This design was run with modified .lib files in place of the original ASAP7 PDK's. Gate delays, capacitances and power were changed (see the excerpt below), so these are not the results of the original ASAP7. The PDK's .lef, .gds and wire RC files are unchanged.

==> src/rtl/huffman_packer.sv <==
// Packs MSB-aligned variable-length codes into W-bit words through a 2W-bit accumulator.
// A flush pads the trailing partial word with zeros and marks it with last_out.
module huffman_packer #(
  parameter int W = 8,
  parameter int C = 4
) (
  input  logic         clk,
  input  logic         rst,
  input  logic [W-1:0] d_in,
  input  logic [C-1:0] w_in,
  input  logic         en_in,
  output logic         rdy_in,
  input  logic         flush_in,
  output logic [W-1:0] d_out,
  output logic         en_out,
  input  logic         rdy_out,
  output logic         last_out,
  output logic         flush_done,
  output logic         err
);
  localparam int CW = C + 1;
  localparam logic [CW-1:0] WC = CW'(W);

  typedef enum logic [1:0] {RUN, FLUSH, DONE} state_t;

  state_t          state_q;
  logic            live_q;
  logic [2*W-1:0]  acc_q, acc_d, app;
  logic [CW-1:0]   cnt_q, cnt_d, base;
  logic [W-1:0]    d_out_q, mask;
  logic            en_out_q, last_q, err_q;
  logic            xfer, legal, free, drain, pad, flush_req, last_d;

  // live_q keeps rdy_in low during reset and lets it rise on the first edge after release
  assign rdy_in    = live_q && (state_q == RUN) && (cnt_q <= WC);
  assign xfer      = en_in && rdy_in;
  assign legal     = (w_in != '0) && ({1'b0, w_in} <= WC);
  assign free      = !en_out_q || rdy_out;
  assign drain     = (cnt_q >= WC) && free;
  assign flush_req = live_q && (state_q == RUN) && flush_in && !en_in;
  assign pad       = (state_q == FLUSH) && (cnt_q != '0) && (cnt_q < WC) && free;
  assign last_d    = pad || ((cnt_q == WC) && ((state_q == FLUSH) || flush_req));

  // Bits below the code length are zeroed so padding and later appends stay clean
  assign mask = ~({W{1'b1}} >> w_in);
  assign app  = {d_in & mask, {W{1'b0}}} >> base;

  always_comb begin
    base  = drain ? (cnt_q - WC) : cnt_q;
    acc_d = drain ? (acc_q << W) : acc_q;
    cnt_d = base;
    if (xfer && legal) begin
      acc_d = acc_d | app;
      cnt_d = base + CW'(w_in);
    end
    if (pad) begin
      acc_d = '0;
      cnt_d = '0;
    end
  end

  always_ff @(posedge clk or posedge rst) begin
    if (rst) begin
      state_q  <= RUN;
      live_q   <= 1'b0;
      acc_q    <= '0;
      cnt_q    <= '0;
      d_out_q  <= '0;
      en_out_q <= 1'b0;
      last_q   <= 1'b0;
      err_q    <= 1'b0;
    end else begin
      live_q <= 1'b1;
      acc_q  <= acc_d;
      cnt_q  <= cnt_d;
      if (xfer && !legal) err_q <= 1'b1;
      if (drain || pad) begin
        d_out_q  <= acc_q[2*W-1:W];
        en_out_q <= 1'b1;
        last_q   <= last_d;
      end else if (rdy_out) begin
        en_out_q <= 1'b0;
        last_q   <= 1'b0;
      end
      case (state_q)
        RUN:     if (flush_req) state_q <= FLUSH;
        FLUSH:   if ((cnt_q == '0) && free) state_q <= DONE;
        DONE:    state_q <= RUN;
        default: state_q <= RUN;
      endcase
    end
  end

  assign d_out      = d_out_q;
  assign en_out     = en_out_q;
  assign last_out   = last_q;
  assign flush_done = (state_q == DONE);
  assign err        = err_q;
endmodule

==> config.mk <==
export PLATFORM = asap7
export DESIGN_NAME = huffman_packer
export DESIGN_NICKNAME = d
export VERILOG_FILES = /design/src/rtl/huffman_packer.sv
export SDC_FILE = /design/constraint.sdc
export NUM_CORES = 1
export LEC_CHECK = 0
export BUFFER_PORTS_ARGS = -buffer_cell BUFx4_ASAP7_75t_R
export CORE_UTILIZATION = 37
export CORNER = TC
export DETAILED_ROUTE_END_ITERATION = 8
export PLACE_DENSITY_LB_ADDON = 0.25
export SYNTH_ARGS = -nofsm -noshare
export SYNTH_HDL_FRONTEND = slang
export SYNTH_SLANG_ARGS = --single-unit
export TC_NLDM_LIB_FILES = /design/modified/asap7sc7p5t_AO_RVT_TT_nldm_211120.lib /design/modified/asap7sc7p5t_INVBUF_RVT_TT_nldm_220122.lib /design/modified/asap7sc7p5t_OA_RVT_TT_nldm_211120.lib /design/modified/asap7sc7p5t_SIMPLE_RVT_TT_nldm_211120.lib /design/modified/asap7sc7p5t_SEQ_RVT_TT_nldm_220123.lib
==> constraint.sdc <==
# times in ps, capacitances in fF
create_clock -name clk -period 1400 [get_ports clk]
set_clock_uncertainty 20 [all_clocks]
set_input_delay 210 -clock clk [delete_from_list [all_inputs] [get_ports clk]]
set_output_delay 210 -clock clk [all_outputs]
set_load 0.5 [all_outputs]
==> asap7_excerpts/config.mk <==
# Some lines of asap7/config.mk
# A value set with ?= is a default, which the design's own settings replace.
export DONT_USE_CELLS          = *x1p*_ASAP7* *xp*_ASAP7*
export DONT_USE_CELLS          += SDF* ICG*
export IO_PLACER_H             ?= M4
export IO_PLACER_V             ?= M5
export PLACE_DENSITY ?= 0.60
export MIN_ROUTING_LAYER       ?= M2
export MIN_CLK_ROUTING_LAYER   ?= M4
export MAX_ROUTING_LAYER       ?= M7
==> asap7_excerpts/tech.lef <==
# Some lines of asap7/lef/asap7_tech_1x_201209.lef
LAYER M2
  TYPE ROUTING ;
  DIRECTION HORIZONTAL ;
  WIDTH 0.018 ;
  PITCH 0.045 0.036 ;
END M2
LAYER M3
  TYPE ROUTING ;
  DIRECTION VERTICAL ;
  PITCH 0.036 ;
  WIDTH 0.018 ;
END M3
LAYER M4
  TYPE ROUTING ;
  DIRECTION HORIZONTAL ;
  PITCH 0.048 ;
  WIDTH 0.024 ;
END M4
LAYER M5
  TYPE ROUTING ;
  DIRECTION VERTICAL ;
  PITCH 0.048 ;
  WIDTH 0.024 ;
END M5
LAYER M6
  TYPE ROUTING ;
  DIRECTION HORIZONTAL ;
  PITCH 0.064 ;
  WIDTH 0.032 ;
END M6
LAYER M7
  TYPE ROUTING ;
  DIRECTION VERTICAL ;
  PITCH 0.064 ;
  WIDTH 0.032 ;
  TYPE ROUTING ;
  DIRECTION VERTICAL ;
END M7
# Some lines of asap7/lef/asap7sc7p5t_28_R_1x_220121a.lef
SITE asap7sc7p5t
  CLASS CORE ;
  SIZE 0.054 BY 0.270 ;
END asap7sc7p5t
==> asap7_excerpts/setRC.tcl <==
# Some lines of asap7/setRC.tcl
# kohm/um and fF/um, for estimates until the routed wires are extracted.
set_layer_rc -layer M2 -resistance 4.62311E-02 -capacitance 1.84542E-01
set_layer_rc -layer M3 -resistance 3.63251E-02 -capacitance 1.53955E-01
set_layer_rc -layer M4 -resistance 2.03083E-02 -capacitance 1.89434E-01
set_layer_rc -layer M5 -resistance 1.93005E-02 -capacitance 1.71593E-01
set_layer_rc -layer M6 -resistance 1.18619E-02 -capacitance 1.76146E-01
set_layer_rc -layer M7 -resistance 1.25311E-02 -capacitance 1.47030E-01
set_wire_rc -signal -resistance 3.23151E-02 -capacitance 1.73323E-01
set_wire_rc -clock -resistance 5.13971E-02 -capacitance 1.44549E-01
==> asap7_excerpts/modified/cells.lib <==
/* modified .lib: these are not the original PDK's values */
/* An excerpt, not the whole library; the values are the modified ones that the flow read. It holds,
   for a selection of cell families, the type with the most instances after synthesis of run 1. Some
   cells of the worst setup path after layout of run 1 are included. Delay tables are given for some
   arcs of that path, cut to the rows and columns near its slews and loads. Further tables are
   examples, with their first few index points only. All files have the units and conditions of the
   first. Other cells, attributes and tables are omitted. */
/* /design/modified/asap7sc7p5t_AO_RVT_TT_nldm_211120.lib (modified) */
library (asap7sc7p5t_AO_RVT_TT_nldm_211120) {
  delay_model : table_lookup;
  capacitive_load_unit (1,ff);
  leakage_power_unit : "1pW";
  time_unit : "1ps";
  voltage_unit : "1V";
  nom_voltage : 0.7;
  lu_table_template (delay_template_7x7_x1) {
    variable_1 : input_net_transition;
    variable_2 : total_output_net_capacitance;
  }
  cell (AO21x1_ASAP7_75t_R) {
    area : 0.08748;
    leakage_power () {
      value : 154.093;
    }
    pin (Y) {
      direction : output;
      function : "(A1 * A2) + (B)";
    }
    pin (A1) {
      direction : input;
      capacitance : 0.483742;
    }
    pin (A2) {
      direction : input;
      capacitance : 0.495917;
    }
    pin (B) {
      direction : input;
      capacitance : 0.496541;
    }
  }
  cell (AO31x2_ASAP7_75t_R) {
    area : 0.23328;
    pin (Y) {
      direction : output;
      function : "(A1 * A2 * A3) + (B)";
      timing () {
        related_pin : "A1";
        timing_sense : positive_unate;
        timing_type : combinational;
        cell_rise (delay_template_7x7_x1) {
          index_1 ("160, 320");
          index_2 ("1.44, 2.88");
          values ( \
            "66.1352, 71.7009", \
            "84.3294, 90.3469" \
          );
        }
      }
    }
    pin (A1) {
      direction : input;
      capacitance : 0.963577;
    }
    pin (A2) {
      direction : input;
      capacitance : 0.896918;
    }
    pin (A3) {
      direction : input;
      capacitance : 0.887966;
    }
    pin (B) {
      direction : input;
      capacitance : 0.793244;
    }
  }
}
/* /design/modified/asap7sc7p5t_INVBUF_RVT_TT_nldm_220122.lib (modified) */
library (asap7sc7p5t_INVBUF_RVT_TT_nldm_211120) {
  lu_table_template (delay_template_7x7_x1) {
    variable_1 : input_net_transition;
    variable_2 : total_output_net_capacitance;
  }
  cell (BUFx2_ASAP7_75t_R) {
    area : 0.0729;
    leakage_power () {
      value : 156.89;
    }
    pin (Y) {
      direction : output;
      function : "A";
    }
    pin (A) {
      direction : input;
      capacitance : 0.512908;
    }
  }
  cell (BUFx4_ASAP7_75t_R) {
    area : 0.10206;
    pin (Y) {
      direction : output;
      function : "A";
      timing () {
        related_pin : "A";
        timing_sense : positive_unate;
        timing_type : combinational;
        cell_rise (delay_template_7x7_x1) {
          index_1 ("20, 40");
          index_2 ("2.88, 5.76");
          values ( \
            "36.2214, 40.9818", \
            "44.5132, 49.2743" \
          );
        }
      }
    }
    pin (A) {
      direction : input;
      capacitance : 0.517201;
    }
  }
  cell (INVx1_ASAP7_75t_R) {
    area : 0.04374;
    leakage_power () {
      value : 55.7631;
    }
    pin (Y) {
      direction : output;
      function : "!A";
      timing () {
        related_pin : "A";
        timing_sense : negative_unate;
        timing_type : combinational;
        cell_rise (delay_template_7x7_x1) {
          index_1 ("5, 10, 20");
          index_2 ("0.72, 1.44, 2.88");
          values ( \
            "8.56487, 12.2032, 19.3136", \
            "10.7872, 14.4037, 21.468", \
            "14.3756, 18.9331, 26.2441" \
          );
        }
      }
    }
    pin (A) {
      direction : input;
      capacitance : 0.681921;
    }
  }
}
/* /design/modified/asap7sc7p5t_OA_RVT_TT_nldm_211120.lib (modified) */
library (asap7sc7p5t_OA_RVT_TT_nldm_211120) {
  lu_table_template (delay_template_7x7_x1) {
    variable_1 : input_net_transition;
    variable_2 : total_output_net_capacitance;
  }
  power_lut_template (power_template_7x7_x1) {
    variable_1 : input_transition_time;
    variable_2 : total_output_net_capacitance;
  }
  cell (OA21x2_ASAP7_75t_R) {
    area : 0.10206;
    leakage_power () {
      value : 200.939;
    }
    pin (Y) {
      direction : output;
      function : "(A1 * B) + (A2 * B)";
      timing () {
        related_pin : "A1";
        timing_sense : positive_unate;
        timing_type : combinational;
        cell_rise (delay_template_7x7_x1) {
          index_1 ("5, 10, 20");
          index_2 ("1.44, 2.88, 5.76");
          values ( \
            "32.3937, 38.0576, 47.888", \
            "34.7295, 40.3894, 50.2077", \
            "39.8133, 45.3873, 55.2229" \
          );
        }
      }
      internal_power () {
        related_pin : "B";
        when : "(!A1 * A2)";
        rise_power (power_template_7x7_x1) {
          index_1 ("5, 10");
          index_2 ("1.44, 2.88");
          values ( \
            "0.235136, 0.246499", \
            "0.230123, 0.241143" \
          );
        }
      }
    }
    pin (A1) {
      direction : input;
      capacitance : 0.52695;
    }
    pin (A2) {
      direction : input;
      capacitance : 0.555646;
    }
    pin (B) {
      direction : input;
      capacitance : 0.544021;
    }
  }
}
/* /design/modified/asap7sc7p5t_SIMPLE_RVT_TT_nldm_211120.lib (modified) */
library (asap7sc7p5t_SIMPLE_RVT_TT_nldm_211120) {
  lu_table_template (delay_template_7x7_x1) {
    variable_1 : input_net_transition;
    variable_2 : total_output_net_capacitance;
  }
  power_lut_template (power_template_7x7_x1) {
    variable_1 : input_transition_time;
    variable_2 : total_output_net_capacitance;
  }
  cell (AND3x1_ASAP7_75t_R) {
    area : 0.08748;
    leakage_power () {
      value : 138.041;
    }
    pin (Y) {
      direction : output;
      function : "(A * B * C)";
      timing () {
        related_pin : "B";
        timing_sense : positive_unate;
        timing_type : combinational;
        cell_rise (delay_template_7x7_x1) {
          index_1 ("20, 40");
          index_2 ("0.72, 1.44");
          values ( \
            "47.1878, 53.8425", \
            "54.1579, 61.0406" \
          );
        }
      }
    }
    pin (A) {
      direction : input;
      capacitance : 0.495394;
    }
    pin (B) {
      direction : input;
      capacitance : 0.464533;
    }
    pin (C) {
      direction : input;
      capacitance : 0.463924;
    }
  }
  cell (FAx1_ASAP7_75t_R) {
    area : 0.20412;
    leakage_power () {
      value : 322.527;
    }
    pin (CON) {
      direction : output;
      function : "(!A * !B) + (!A * !CI) + (!B * !CI)";
      timing () {
        related_pin : "A";
        timing_sense : negative_unate;
        timing_type : combinational;
        cell_rise (delay_template_7x7_x1) {
          index_1 ("5, 10");
          index_2 ("0.72, 1.44, 2.88");
          values ( \
            "23.898, 30.9084, 44.8526", \
            "25.8887, 32.966, 46.893" \
          );
        }
      }
    }
    pin (SN) {
      direction : output;
      function : "(A * B * !CI) + (A * !B * CI) + (!A * B * CI) + (!A * !B * !CI)";
    }
    pin (A) {
      direction : input;
      capacitance : 1.55292;
    }
    pin (B) {
      direction : input;
      capacitance : 1.6972;
    }
    pin (CI) {
      direction : input;
      capacitance : 1.27029;
    }
  }
  cell (NAND2x1_ASAP7_75t_R) {
    area : 0.08748;
    leakage_power () {
      value : 119.519;
    }
    pin (Y) {
      direction : output;
      function : "(!A) + (!B)";
      timing () {
        related_pin : "A";
        timing_sense : negative_unate;
        timing_type : combinational;
        cell_rise (delay_template_7x7_x1) {
          index_1 ("5, 10, 20");
          index_2 ("0.72, 1.44");
          values ( \
            "13.0751, 16.81", \
            "15.2365, 19.094", \
            "19.8459, 23.6307" \
          );
        }
      }
      internal_power () {
        related_pin : "B";
        rise_power (power_template_7x7_x1) {
          index_1 ("5, 10, 20");
          index_2 ("0.72, 1.44, 2.88");
          values ( \
            "0.261758, 0.272171, 0.280604", \
            "0.25146, 0.259619, 0.269055", \
            "0.241273, 0.247481, 0.256883" \
          );
        }
      }
    }
    pin (A) {
      direction : input;
      capacitance : 1.02979;
    }
    pin (B) {
      direction : input;
      capacitance : 1.02994;
    }
  }
  cell (NOR2x1_ASAP7_75t_R) {
    area : 0.08748;
    leakage_power () {
      value : 144.431;
    }
    pin (Y) {
      direction : output;
      function : "(!A * !B)";
      timing () {
        related_pin : "A";
        timing_sense : negative_unate;
        timing_type : combinational;
        cell_rise (delay_template_7x7_x1) {
          index_1 ("5, 10, 20");
          index_2 ("0.72, 1.44");
          values ( \
            "14.6239, 19.0447", \
            "16.9931, 21.4488", \
            "20.7547, 25.7128" \
          );
        }
      }
    }
    pin (A) {
      direction : input;
      capacitance : 0.871183;
    }
    pin (B) {
      direction : input;
      capacitance : 0.884947;
    }
  }
  cell (OR3x1_ASAP7_75t_R) {
    area : 0.08748;
    leakage_power () {
      value : 234.124;
    }
    pin (Y) {
      direction : output;
      function : "(A) + (B) + (C)";
      timing () {
        related_pin : "A";
        timing_sense : positive_unate;
        timing_type : combinational;
        cell_rise (delay_template_7x7_x1) {
          index_1 ("5, 10, 20");
          index_2 ("0.72, 1.44");
          values ( \
            "18.0944, 22.2564", \
            "20.3733, 24.5275", \
            "24.2833, 28.4475" \
          );
        }
      }
    }
    pin (A) {
      direction : input;
      capacitance : 0.615169;
    }
    pin (B) {
      direction : input;
      capacitance : 0.575184;
    }
    pin (C) {
      direction : input;
      capacitance : 0.575482;
    }
  }
  cell (TIEHIx1_ASAP7_75t_R) {
    area : 0.04374;
    leakage_power () {
      value : 1.79751;
    }
    pin (H) {
      direction : output;
      function : "1";
    }
  }
  cell (XNOR2x2_ASAP7_75t_R) {
    area : 0.16038;
    leakage_power () {
      value : 279.114;
    }
    pin (Y) {
      direction : output;
      function : "(A * B) + (!A * !B)";
      timing () {
        related_pin : "A";
        timing_sense : positive_unate;
        timing_type : combinational;
        when : "B";
        cell_rise (delay_template_7x7_x1) {
          index_1 ("5, 10, 20");
          index_2 ("1.44, 2.88");
          values ( \
            "27.7067, 32.3826", \
            "29.1675, 33.8428", \
            "32.012, 36.6718" \
          );
        }
      }
    }
    pin (A) {
      direction : input;
      capacitance : 0.826757;
    }
    pin (B) {
      direction : input;
      capacitance : 0.799296;
    }
  }
}
/* /design/modified/asap7sc7p5t_SEQ_RVT_TT_nldm_220123.lib (modified) */
library (asap7sc7p5t_SEQ_RVT_TT_nldm_220123) {
  lu_table_template (delay_template_7x7) {
    variable_1 : input_net_transition;
    variable_2 : total_output_net_capacitance;
  }
  power_lut_template (passive_power_template_7x1) {
    variable_1 : input_transition_time;
  }
  cell (DFFASRHQNx1_ASAP7_75t_R) {
    area : 0.37908;
    leakage_power () {
      value : 536.712;
    }
    pin (QN) {
      direction : output;
      function : "IQN";
      timing () {
        related_pin : "CLK";
        timing_sense : non_unate;
        timing_type : rising_edge;
        cell_rise (delay_template_7x7) {
          index_1 ("20, 40, 80");
          index_2 ("11.52, 23.04");
          values ( \
            "175.764, 250.036", \
            "184.761, 259.287", \
            "197.591, 272.069" \
          );
        }
      }
    }
    pin (CLK) {
      direction : input;
      capacitance : 0.467528;
      internal_power () {
        when : "(!D * !RESETN * !SETN * !QN)";
        rise_power (passive_power_template_7x1) {
          index_1 ("5, 10, 20");
          values ( \
            "0.309736, 0.306365, 0.300704" \
          );
        }
      }
    }
    pin (D) {
      direction : input;
      capacitance : 0.567296;
    }
    pin (RESETN) {
      direction : input;
      capacitance : 0.747188;
    }
    pin (SETN) {
      direction : input;
      capacitance : 1.09024;
    }
    ff (IQN,IQNN) {
      clear : "!SETN";
      clocked_on : "CLK";
      next_state : "!D";
      preset : "!RESETN";
    }
  }
}
(results with the modified .lib)
# ---- Yosys cells after proc, flatten, opt, wreduce, memory -nomap -nowiden
# Cells that the tools add are included.
# W data, S select, Z words.
dict set report op_classes {
  shifts 2
  mul 0
  eq_ne 5
  n_div 0
  n_bitwise 3
  n_lt_le_gt_ge 4
  n_reduce_logical 27
  add_sub_neg 2
  muxes 12
}
# op n
set ops {}
lappend ops {{$mux W16} 3}
lappend ops {{$or A16 B16 Y16} 1}
lappend ops {{$shr A16 B5 Y16} 1}
lappend ops {{$mux W5} 3}
lappend ops {{$logic_and A1 B1 Y1} 14}
lappend ops {{$and A8 B8 Y8} 1}
lappend ops {{$not A8 Y8} 1}
lappend ops {{$shr A8 B4 Y8 const A} 1}
lappend ops {{$add A5 B4 Y5} 1}
lappend ops {{$eq A5 B4 Y1 const B} 1}
lappend ops {{$ge A5 B4 Y1 const B} 1}
lappend ops {{$le A5 B4 Y1 const B} 1}
lappend ops {{$logic_not A5 Y1} 1}
lappend ops {{$lt A5 B4 Y1 const B} 1}
lappend ops {{$reduce_bool A5 Y1} 1}
lappend ops {{$sub A5 B4 Y5 const B} 1}
lappend ops {{$le A4 B4 Y1 const B} 1}
lappend ops {{$logic_or A1 B1 Y1} 4}
lappend ops {{$mux W2} 2}
lappend ops {{$pmux W2 S2} 1}
lappend ops {{$reduce_bool A4 Y1} 1}
lappend ops {{$logic_not A1 Y1} 3}
lappend ops {{$mux W1} 3}
lappend ops {{$eq A2 B1 Y1 const B} 1}
lappend ops {{6 further kinds} 6}
dict set report word_totals {
  ram_bits 0
  rom_bits 0
  n_memories 0
  ff_bits 35
  output_inout_bits 13
  latch_bits 0
  in_bits 17
}

# ---- Logic depth before layout (Yosys ltp)
# Gate-level depths: netlist of run 1.
dict set report logic_depth {
  ltp_word 8
  ltp_mapped 8
  depth_no_buf 6
}

# ---- Least setup slack after synthesis of run 1
# No wires, ideal clock.
dict set report synth_path {
  kind {input -> register}
  startpoint {in w_in[2]}
  endpoint {reg acc_q[1]}
  path_buffers 2
  t_arrival_ps 538.3
  path_stages 7
  setup_slack_ps 828.0
  setup_ps 13.6
  required_ps 1366.4
  path_cell_list {BUFx2 -> OR4x1 -> AO32x1 -> AO32x1 -> OA211x2 -> AO221x1 -> BUFx2}
}
dict set report synth_via {
  elab_chain_cells 7
}
# item line
set synth_lines {}
lappend synth_lines {{start: declaration} 10} ;# input logic [C-1:0] w_in,
lappend synth_lines {{$shr A8 B4 Y8} 45} ;# assign mask = ~({W{1'b1}} >> w_in);
lappend synth_lines {{$not A8 Y8} 45}
lappend synth_lines {{$and A8 B8 Y8} 46} ;# assign app = {d_in & mask, {W{1'b0}}} >> base;
lappend synth_lines {{$shr A16 B5 Y16} 46}
lappend synth_lines {{$or A16 B16 Y16} 53} ;# acc_d = acc_d | app;
lappend synth_lines {{$mux W16 (*)} 52} ;# if (xfer && legal) begin
lappend synth_lines {{$mux W16 (*)} 56} ;# if (pad) begin
lappend synth_lines {{named net acc_d[1]} 28} ;# logic [2*W-1:0] acc_q, acc_d, app;
lappend synth_lines {{end signal: assignment} 66} ;# acc_q <= '0;
lappend synth_lines {{end signal: assignment} 74} ;# acc_q <= acc_d;
lappend synth_lines {{end: declaration} 28}
# The timed path passes the listed nets; every way through them passes the cells marked *.
# A chain may end at the register's enable or synchronous reset.

# ---- Worst setup path in the final report of run 1
dict set report layout_path {
  startpoint {reg cnt_q[2]}
  endpoint {out rdy_in}
}
dict set report layout_via {
  elab_chain_cells 2
}
# item line
set layout_lines {}
lappend layout_lines {{start: declaration} 29} ;# logic [CW-1:0] cnt_q, cnt_d, base;
lappend layout_lines {{start signal: assignment} 75} ;# cnt_q <= cnt_d;
lappend layout_lines {{$le A5 B4 Y1} 35} ;# assign rdy_in = live_q && (state_q == RUN) && (cnt_q <= WC);
lappend layout_lines {{$logic_and A1 B1 Y1} 35}
lappend layout_lines {{end: declaration} 12} ;# output logic rdy_in,
# No other way between the ends.

# ---- Cells and area after synthesis of run 1, for the excerpt's cell types
# lib_cell n area_um2
set synth_cell_usage {}
lappend synth_cell_usage {DFFASRHQNx1 35 13.268}
lappend synth_cell_usage {INVx1 30 1.312}
lappend synth_cell_usage {NAND2x1 25 2.187}
lappend synth_cell_usage {BUFx2 20 1.458}
lappend synth_cell_usage {OA21x2 19 1.939}
lappend synth_cell_usage {AND3x1 18 1.575}
lappend synth_cell_usage {AO21x1 17 1.487}
lappend synth_cell_usage {NOR2x1 9 0.787}
lappend synth_cell_usage {OR3x1 7 0.612}
lappend synth_cell_usage {FAx1 3 0.612}
lappend synth_cell_usage {AO31x2 2 0.467}
lappend synth_cell_usage {XNOR2x2 1 0.160}
lappend synth_cell_usage {TIEHIx1 1 0.044}
lappend synth_cell_usage {{other types (23)} 75 9.448}
lappend synth_cell_usage {{all cells} 262 35.356}

# ---- Slew, load and delay along the final worst setup path of run 1
# Extracted parasitics: loads include the wires, and delays are computed at the effective capacitance, not at the whole load.
dict set report layout_launch {
  kind {register -> output}
  launch_clock_arrival_ps 63.8
}
# lib_cell pins edges wire_delay_in_ps input_slew_ps fanout output_load_fF cell_delay_ps
set layout_arcs {}
lappend layout_arcs {DFFASRHQNx1 {CLK -> QN} {rise -> rise} 0.0 38.1 20 15.04 205.2}
lappend layout_arcs {AO31x2 {A1 -> Y} {rise -> rise} 3.5 238.9 2 1.63 75.8}
lappend layout_arcs {AND3x1 {B -> Y} {rise -> rise} 0.2 25.8 1 0.56 47.7}
lappend layout_arcs {BUFx4 {A -> Y} {rise -> rise} 0.0 23.8 1 0.62 34.0}
dict set report layout_path_end {
  t_arrival_ps 430.4
  required_ps 1170.0
  setup_slack_ps 739.6
}

(results with the modified .lib)
==> metrics.cfg, run 1 <==
[drt]
drt-wirelength-per-cell_um = 1.75
wl_m2_um = 267
vias_per_cell = 6.69
wl_um = 661
ant_nets = 0
first_pass_iters = 4
wl_m3_um = 309
vias = 2530
drc = 0
drt_iter0_markers = 117
m4_length_um = 67

[layout]
postLayoutCellArea_sq_um = 40.3
seq_area_sq_um = 13.3
finalNetCount = 329
drive_above_1_share_pct = 31.2
area_delta_synth_final_pct = 14.1
final_util_pct = 43.9
final_cell_mix = 36 x TIEHIx1, 35 x DFFASRHQNx1, 30 x INVx1, 29 x BUFx4, 25 x NAND2x1
multi_input_area_sq_um = 18.7
instances_no_fill = 378
diodes = 0
layout_commonest_cell = TIEHIx1
nFillCells = 492

[global_route]
grt_pass1_wl_um = 1080
grt_pass1_vias = 2261
grt_overflow_total = 0
grt_max_degree = 36
grtUsageTotal_pct = 5.95

[sta]
max_freq_ghz = 1.51
fin_crit_sh_pct = 47.2
finalMaxSlewViolations = 0
final_hold_viol_count = 0
finalHoldWorstSlack_ps = 87.2
tightest_slew_ps = 239
relSlewSlack_pct = 25.3
tns_ps = 0
rsz0062_at_grt = false
setup_ws_ps = 740
setup_viol = 0
period_minus_slack_ps = 660

[hold_path]
min_to = err
hold_depth = 2
min_from = err
hold_path_class = reg2reg

[synthesis]
synth_top_area_share_pct = 37.5
synth_cells = 262
syn_area_sq_um = 35.4
ys_warn_count = 1
synth_area_leader_cell = DFFASRHQNx1
synthArstFlopShare_pct = 100
syn_area_per_cell_sq_um = 0.135
ys_top_cells_by_area = DFFASRHQNx1 38%, NAND2x1 6.2%, OA21x2 5.5%, AO32x1 4.6%, AND3x1 4.5%
ys_seq_area_share_pct = 37.5
synth.distinct_cells = 36
synth_ff_type = DFFASRHQNx1
ys_ff_latch = 35

[cts]
cts_sinks = 35
clock_path_buffers = 2
postCtsSetupBuffers = 0
clk_pin_slew_ps = 38
cts_buffers = 5
ctsRootBufferMaster = BUFx2
cts_tree = built
h-tree-depth = 2
cts.repair.resized = 0
cts-hold-fix-buffers = 0
insertion_delay_ps = 65

[power_and_ir_drop]
switchingPower_mw = 0.0637
power.leakage_nw = 38.6
p_sw_share_pct = 37.0
total_power_mw = 0.172
p_seq_share_pct = 36.5
powerDensity_nw_per_um2 = 4270
p_int_mw = 0.108
p_clk_share_pct = 7.4
irDropWorstVdd_uv = 1100
combinationalPowerShare_pct = 56.1

[placement]
portBuffers = 29
pre_cts_ws_ps = 771
gp_congestion = 0.552
hpwlAfterDp_um = 489
place_area_sq_um = 39.9
dp_cells = 372

[critical_path]
rr_startpoint = cnt_q[2]
worstReg2RegEnd = acc_q[3]
worstPathRequired_ps = 1170
start_kind = flip-flop
arrival_ps = 430
path_max_fanout = 20
r2r_cells = 5
worstSetupPathType = reg2out
rrSetupSlack_ps = 760
critPathCaptureType = primary output

[floorplan]
start_util_pct = 38.5
die_h_um = 11.8
pin_count = 30
die_x_um = 11.8
rows = 35
die_area_sq_um = 139
core-area_sq_um = 91.9

[run]
max_cap_violations = 0

[outcome]
status = completed

## sequential cells by signal (all words and copies together) (netlist names)
name	flops
d_out	8
acc_q	16
err	1
last_out	1
en_out	1
cnt_q	5
live_q	1
state_q	2
## routing by layer
| layer | track usage (%) | up-vias | part of all wire (%) |
|---|---|---|---|
| M1 | - | 964 | - |
| M2 | 14.7 | 1413 | 40 |
| M3 | 11.0 | 138 | 47 |
| M4 | 1.81 | 15 | 10 |
| M5 | 1.69 | 0 | 2.4 |
| M6 | 0 | 0 | 0 |
| M7 | 0 | - | 0 |
## power by group through the flow
stage / combinational (mW) / clock (mW) / sequential (mW)
floorplan: 0.0901 / 0 / 0.0586
CTS: 0.0969 / 0.0131 / 0.0629
global route: 0.101 / 0.0142 / 0.0638
global placement: 0.0959 / 0 / 0.0640
finish: 0.0966 / 0.0128 / 0.0628
detailed placement: 0.0966 / 0 / 0.0641
## worst max path at each step
stage	from	to	slack (ps)
floorplan	w_in[2]	acc_q[1]	828
global placement	rdy_out	acc_q[3]	774
detailed placement	rdy_out	d_out[5]	771
CTS	cnt_q[2]	rdy_in	741
global route	cnt_q[2]	rdy_in	724
finish	cnt_q[2]	rdy_in	740
## logic make-up after synthesis
group                    synth area share, %
XOR/XNOR                               0.454
other                                  0.124
flip-flops                              37.5
AO/OA/AOI/OAI                           26.3
AND/OR/NAND/NOR                         24.3
adder cells (fa/ha/maj)                 1.73
buffers and inverters                   9.57
## final cells by class
cell class	count	share of cell area (%)
tap	70	5.06
tie	36	3.90
sequential	35	32.9
timing repair buffer	30	7.55
inverter	30	3.25
multi-input combinational	171	46.3
clock buffer	6	1.08
## cell usage after synthesis, types with 2 or more instances
| cell type | number |
|---|---|
| DFFASRHQNx1 | 35 |
| INVx1 | 30 |
| NAND2x1 | 25 |
| BUFx2 | 20 |
| OA21x2 | 19 |
| AND3x1 | 18 |
| AO21x1 | 17 |
| AND2x2 | 15 |
| AO32x1 | 14 |
| NOR2x1 | 9 |
| OR3x1 | 7 |
| AO221x1 | 5 |
| OA211x2 | 5 |
| AND4x1 | 4 |
| AO211x2 | 4 |
| OR2x2 | 4 |
| AO222x2 | 3 |
| BUFx6f | 3 |
| FAx1 | 3 |
| AO31x2 | 2 |
| AOI21x1 | 2 |
| BUFx3 | 2 |
| OAI21x1 | 2 |
| OR4x1 | 2 |
## worst max-delay path, cell delays in order (launching register included)
cell         delay [ps]
DFFASRHQNx1         205
AO31x2               76
AND3x1               48
BUFx4                34
Power figures use the tool's default switching activity.
==> inputs of run 2 (changes only) <==
- clock period: 1400 -> 660 ps (I/O delays scaled with it)
(results with the modified .lib)
==> metrics.cfg, run 2 (same netlist as run 1, synthesis figures left out) <==
[outcome]
status = completed

[placement]
place_area_sq_um = 40.2
gp_congestion = 0.544
portBuffers = 29
pre_cts_ws_ps = 122
hpwlAfterDp_um = 491

[drt]
drc = 0
vias = 2573
first_pass_iters = 2
vias_per_cell = 6.72
drt-wirelength-per-cell_um = 1.74
drt_iter0_markers = 78
ant_nets = 0
wl_um = 667

[critical_path]
arrival_ps = 586
rr_startpoint = cnt_q[3]
slowest_stage = DFFASRHQNx1
startpoint = cnt_q[3]
start_kind = flip-flop
critPathCaptureType = flip-flop
path_max_fanout = 18
worstPathRequired_ps = 699
crit_chain = OAI21x1 -> OR5x1 -> NAND2x2 -> NOR2x1 -> AO221x1
crit_path_max_incr_delay_ps = 144
worstSetupPathType = reg2reg

[cts]
clock_path_buffers = 2
cts-hold-fix-buffers = 0
clk_pin_slew_ps = 41
cts_buffers = 5
h-tree-depth = 2
cts.repair.resized = 0
postCtsSetupBuffers = 0
cts_sinks = 35
ctsRootBufferMaster = BUFx2
insertion_delay_ps = 66
cts_tree = built

[layout]
finalNetCount = 332
largest_reg_flops = 16
layout_commonest_cell = TIEHIx1
drive_above_1_share_pct = 32.3
postLayoutCellArea_sq_um = 40.7
diodes = 0
final_cell_mix = 36 x TIEHIx1, 35 x DFFASRHQNx1, 30 x INVx1, 29 x BUFx4, 25 x NAND2x1
area_delta_synth_final_pct = 15.2
largest-register = acc_q

[sta]
fin_crit_sh_pct = 82.9
max_freq_ghz = 1.83
rsz0062_at_grt = false
setup_ws_ps = 113
final_hold_viol_count = 0
tns_ps = 0
tightest_slew_ps = 203
setup_viol = 0
period_minus_slack_ps = 547
finalMaxSlewViolations = 0
relSlewSlack_pct = 36.6

[floorplan]
start_util_pct = 38.5
rows = 35
die_area_sq_um = 139
die_h_um = 11.8
core-area_sq_um = 91.9
pin_count = 30
die_x_um = 11.8

[power_and_ir_drop]
total_power_mw = 0.369
irDropWorstVdd_uv = 2430
power.leakage_nw = 39.1
powerDensity_nw_per_um2 = 9060

[global_route]
grt_max_degree = 36
grt_pass1_vias = 2249
grt_overflow_total = 0
grtUsageTotal_pct = 6.11
grt_pass1_wl_um = 1100

[hold_path]
hold_path_class = in2async

[run]
max_cap_violations = 0

run 2: cell types whose count changed in the layout (fill, tap and decap cells not counted):
cell	before	now
BUFx2	6	7
BUFx3	1	4
INVx2	0	1
run 2: worst max-delay path, delay by kind of cell (launching register included):
family          cells  cell delay, ps
flops               1             144
compound gates      2             112
simple gates        3             259
run 2: final timing paths:
kind                            end  slack [ps]  depth (start not counted)
max                        acc_q[3]         113                          5
min                        d_out[0]          43                          3
max reg2reg                acc_q[3]         113                          5
min reg2reg                acc_q[0]          88                          2
max in group asynchronous  acc_q[5]         532                          3
min in group clk           cnt_q[0]          58                          3
run 2: cell type report:
| cell class | count | area [sq um] |
|---|---|---|
| clock inverter | 1 | 0.0583 |
| inverter | 30 | 1.31 |
| timing repair buffer | 33 | 3.31 |
| tap | 70 | 2.04 |
| tie | 36 | 1.57 |
| clock buffer | 7 | 0.510 |
| fill | 463 | 51.1 |
| multi-input combinational | 171 | 18.7 |
| sequential | 35 | 13.3 |
run 2: metrics by stage:
stage                     util, %  std cells  hold WS, ps
after floorplan                 -        297         86.5
after global placement       43.7        375         90.6
after detailed placement     43.7        375         89.6
after CTS                    44.3        383         44.2
after global routing         44.3        383         43.1
final                        44.3        383         43.4
run 2: routing by layer:
layer	track usage, %	routed length (um)	up-vias
M7	0	0	-
M6	0	0	0
M5	1.85	16	0
M4	1.72	53	16
M3	11.1	310	120
M2	15.4	287	1465
M1	-	-	972
run 2: report_power, final:
group	total [mW]	internal, mW	switching, mW
Clock	0.0293	0.00902	0.0203
Sequential	0.121	0.105	0.0160
Combinational	0.219	0.118	0.100
==> inputs of run 3 (changes only) <==
- clock period: 660 -> 516 ps (I/O delays scaled with it)
(results with the modified .lib)
==> metrics.cfg, run 3 (same netlist as run 1, synthesis figures left out) <==
[cts]
clk_pin_slew_ps = 44
clock_path_buffers = 2
cts.repair.resized = 0
ctsRootBufferMaster = BUFx2
postCtsSetupBuffers = 0
cts_buffers = 5
insertion_delay_ps = 68
h-tree-depth = 2
cts_tree = built
cts_sinks = 35
cts-hold-fix-buffers = 0

[global_route]
grt_pass1_wl_um = 1120
grt_max_degree = 20
grt_overflow_total = 0
grt_pass1_vias = 2333
grtUsageTotal_pct = 6.23

[critical_path]
start_kind = flip-flop
worstPathRequired_ps = 535
rrSetupSlack_ps = 27
rr_startpoint = cnt_q[3]
r2r_cells = 7
worstSetupPathType = reg2reg
critPathCaptureType = flip-flop
arrival_ps = 508
worstReg2RegEnd = acc_q[3]
path_max_fanout = 14

[sta]
relSlewSlack_pct = 45.3
period_minus_slack_ps = 489
finalMaxSlewViolations = 0
finalHoldWorstSlack_ps = 12.9
rsz0062_at_grt = false
fin_crit_sh_pct = 94.8
final_hold_viol_count = 0
tns_ps = 0
setup_viol = 0
max_freq_ghz = 2.04
tightest_slew_ps = 175

[drt]
first_pass_iters = 4
drc = 0
wl_m2_um = 265
vias_per_cell = 6.52
vias = 2548
drt_iter0_markers = 67
wl_m3_um = 322
m4_length_um = 69
ant_nets = 0
wl_um = 675
drt-wirelength-per-cell_um = 1.73

[layout]
drive_above_1_share_pct = 34.0
largest_reg_flops = 16
area_delta_synth_final_pct = 17.5
final_cell_mix = 36 x TIEHIx1, 35 x DFFASRHQNx1, 30 x INVx1, 29 x BUFx4, 25 x NAND2x1
nFillCells = 492
layout_commonest_cell = TIEHIx1
finalNetCount = 340
instances_no_fill = 391
largest-register = acc_q
diodes = 0

[placement]
hpwlAfterDp_um = 528
dp_cells = 383
gp_congestion = 0.564
portBuffers = 29

[power_and_ir_drop]
total_power_mw = 0.485
irDropWorstVdd_uv = 2810
power.leakage_nw = 40.6
powerDensity_nw_per_um2 = 11700

[hold_path]
hold_path_class = in2async

[floorplan]
start_util_pct = 38.5
die_area_sq_um = 139
die_h_um = 11.8
core-area_sq_um = 91.9
rows = 35
die_x_um = 11.8
pin_count = 30

[run]
max_cap_violations = 0

[outcome]
status = completed

==> run 3: cell count changes in the layout (fill, tap and decap cells not counted) <==
cell | previous run | this run
BUFx2 | 7 | 6
BUFx3 | 4 | 12
BUFx4f | 0 | 2
INVx2 | 1 | 0
==> run 3: layer usage <==
| metal | vias up | share of wire, % | GRT usage [%] |
|---|---|---|---|
| M4 | 16 | 10 | 1.87 |
| M5 | 0 | 2.5 | 1.88 |
| M1 | 988 | - | - |
| M7 | - | 0 | 0 |
| M2 | 1405 | 39 | 14.8 |
| M6 | 0 | 0 | 0 |
| M3 | 139 | 48 | 11.9 |
==> run 3: how the worst max path moves through the flow <==
stage | start | to | cells after the start
floorplan | cnt_q[1] | d_out[0] | 5
global placement | cnt_q[3] | acc_q[3] | 7
detailed placement | cnt_q[3] | acc_q[3] | 7
CTS | cnt_q[3] | acc_q[3] | 7
global route | cnt_q[3] | acc_q[3] | 7
finish | cnt_q[3] | acc_q[3] | 7
==> run 3: layout make-up <==
class / count / area [sq um] / area share, %
tie: 36 / 1.57 / 3.79
multi-input combinational: 171 / 18.7 / 44.9
sequential: 35 / 13.3 / 31.9
timing repair buffer: 41 / 4.01 / 9.65
clock buffer: 8 / 0.671 / 1.61
tap: 70 / 2.04 / 4.91
inverter: 30 / 1.31 / 3.16
==> run 3: stage by stage <==
stage	area [sq um]	worst slack, ps	util (%)
final	41.5	26.6	45.2
after global routing	41.5	6.85	45.2
after CTS	41.5	24.5	45.2
after detailed placement	40.9	27.8	44.5
after global placement	40.9	33.9	44.5
after floorplan	36.9	23.7	-
==> run 3: power breakdown <==
| group | switching (mW) | internal, mW | total, mW |
|---|---|---|---|
| Clock | 0.0274 | 0.0153 | 0.0427 |
| Combinational | 0.132 | 0.157 | 0.289 |
| Sequential | 0.0190 | 0.134 | 0.153 |
| Total | 0.178 | 0.306 | 0.485 |
==> run 3: worst max-delay path, stage by stage, from the launching register on <==
cell,delay [ps]
DFFASRHQNx1,116
BUFx3,44
OAI21x1,26
OAI21x1,40
INVx1,39
AND3x4,77
AND2x2,55
AO221x1,42
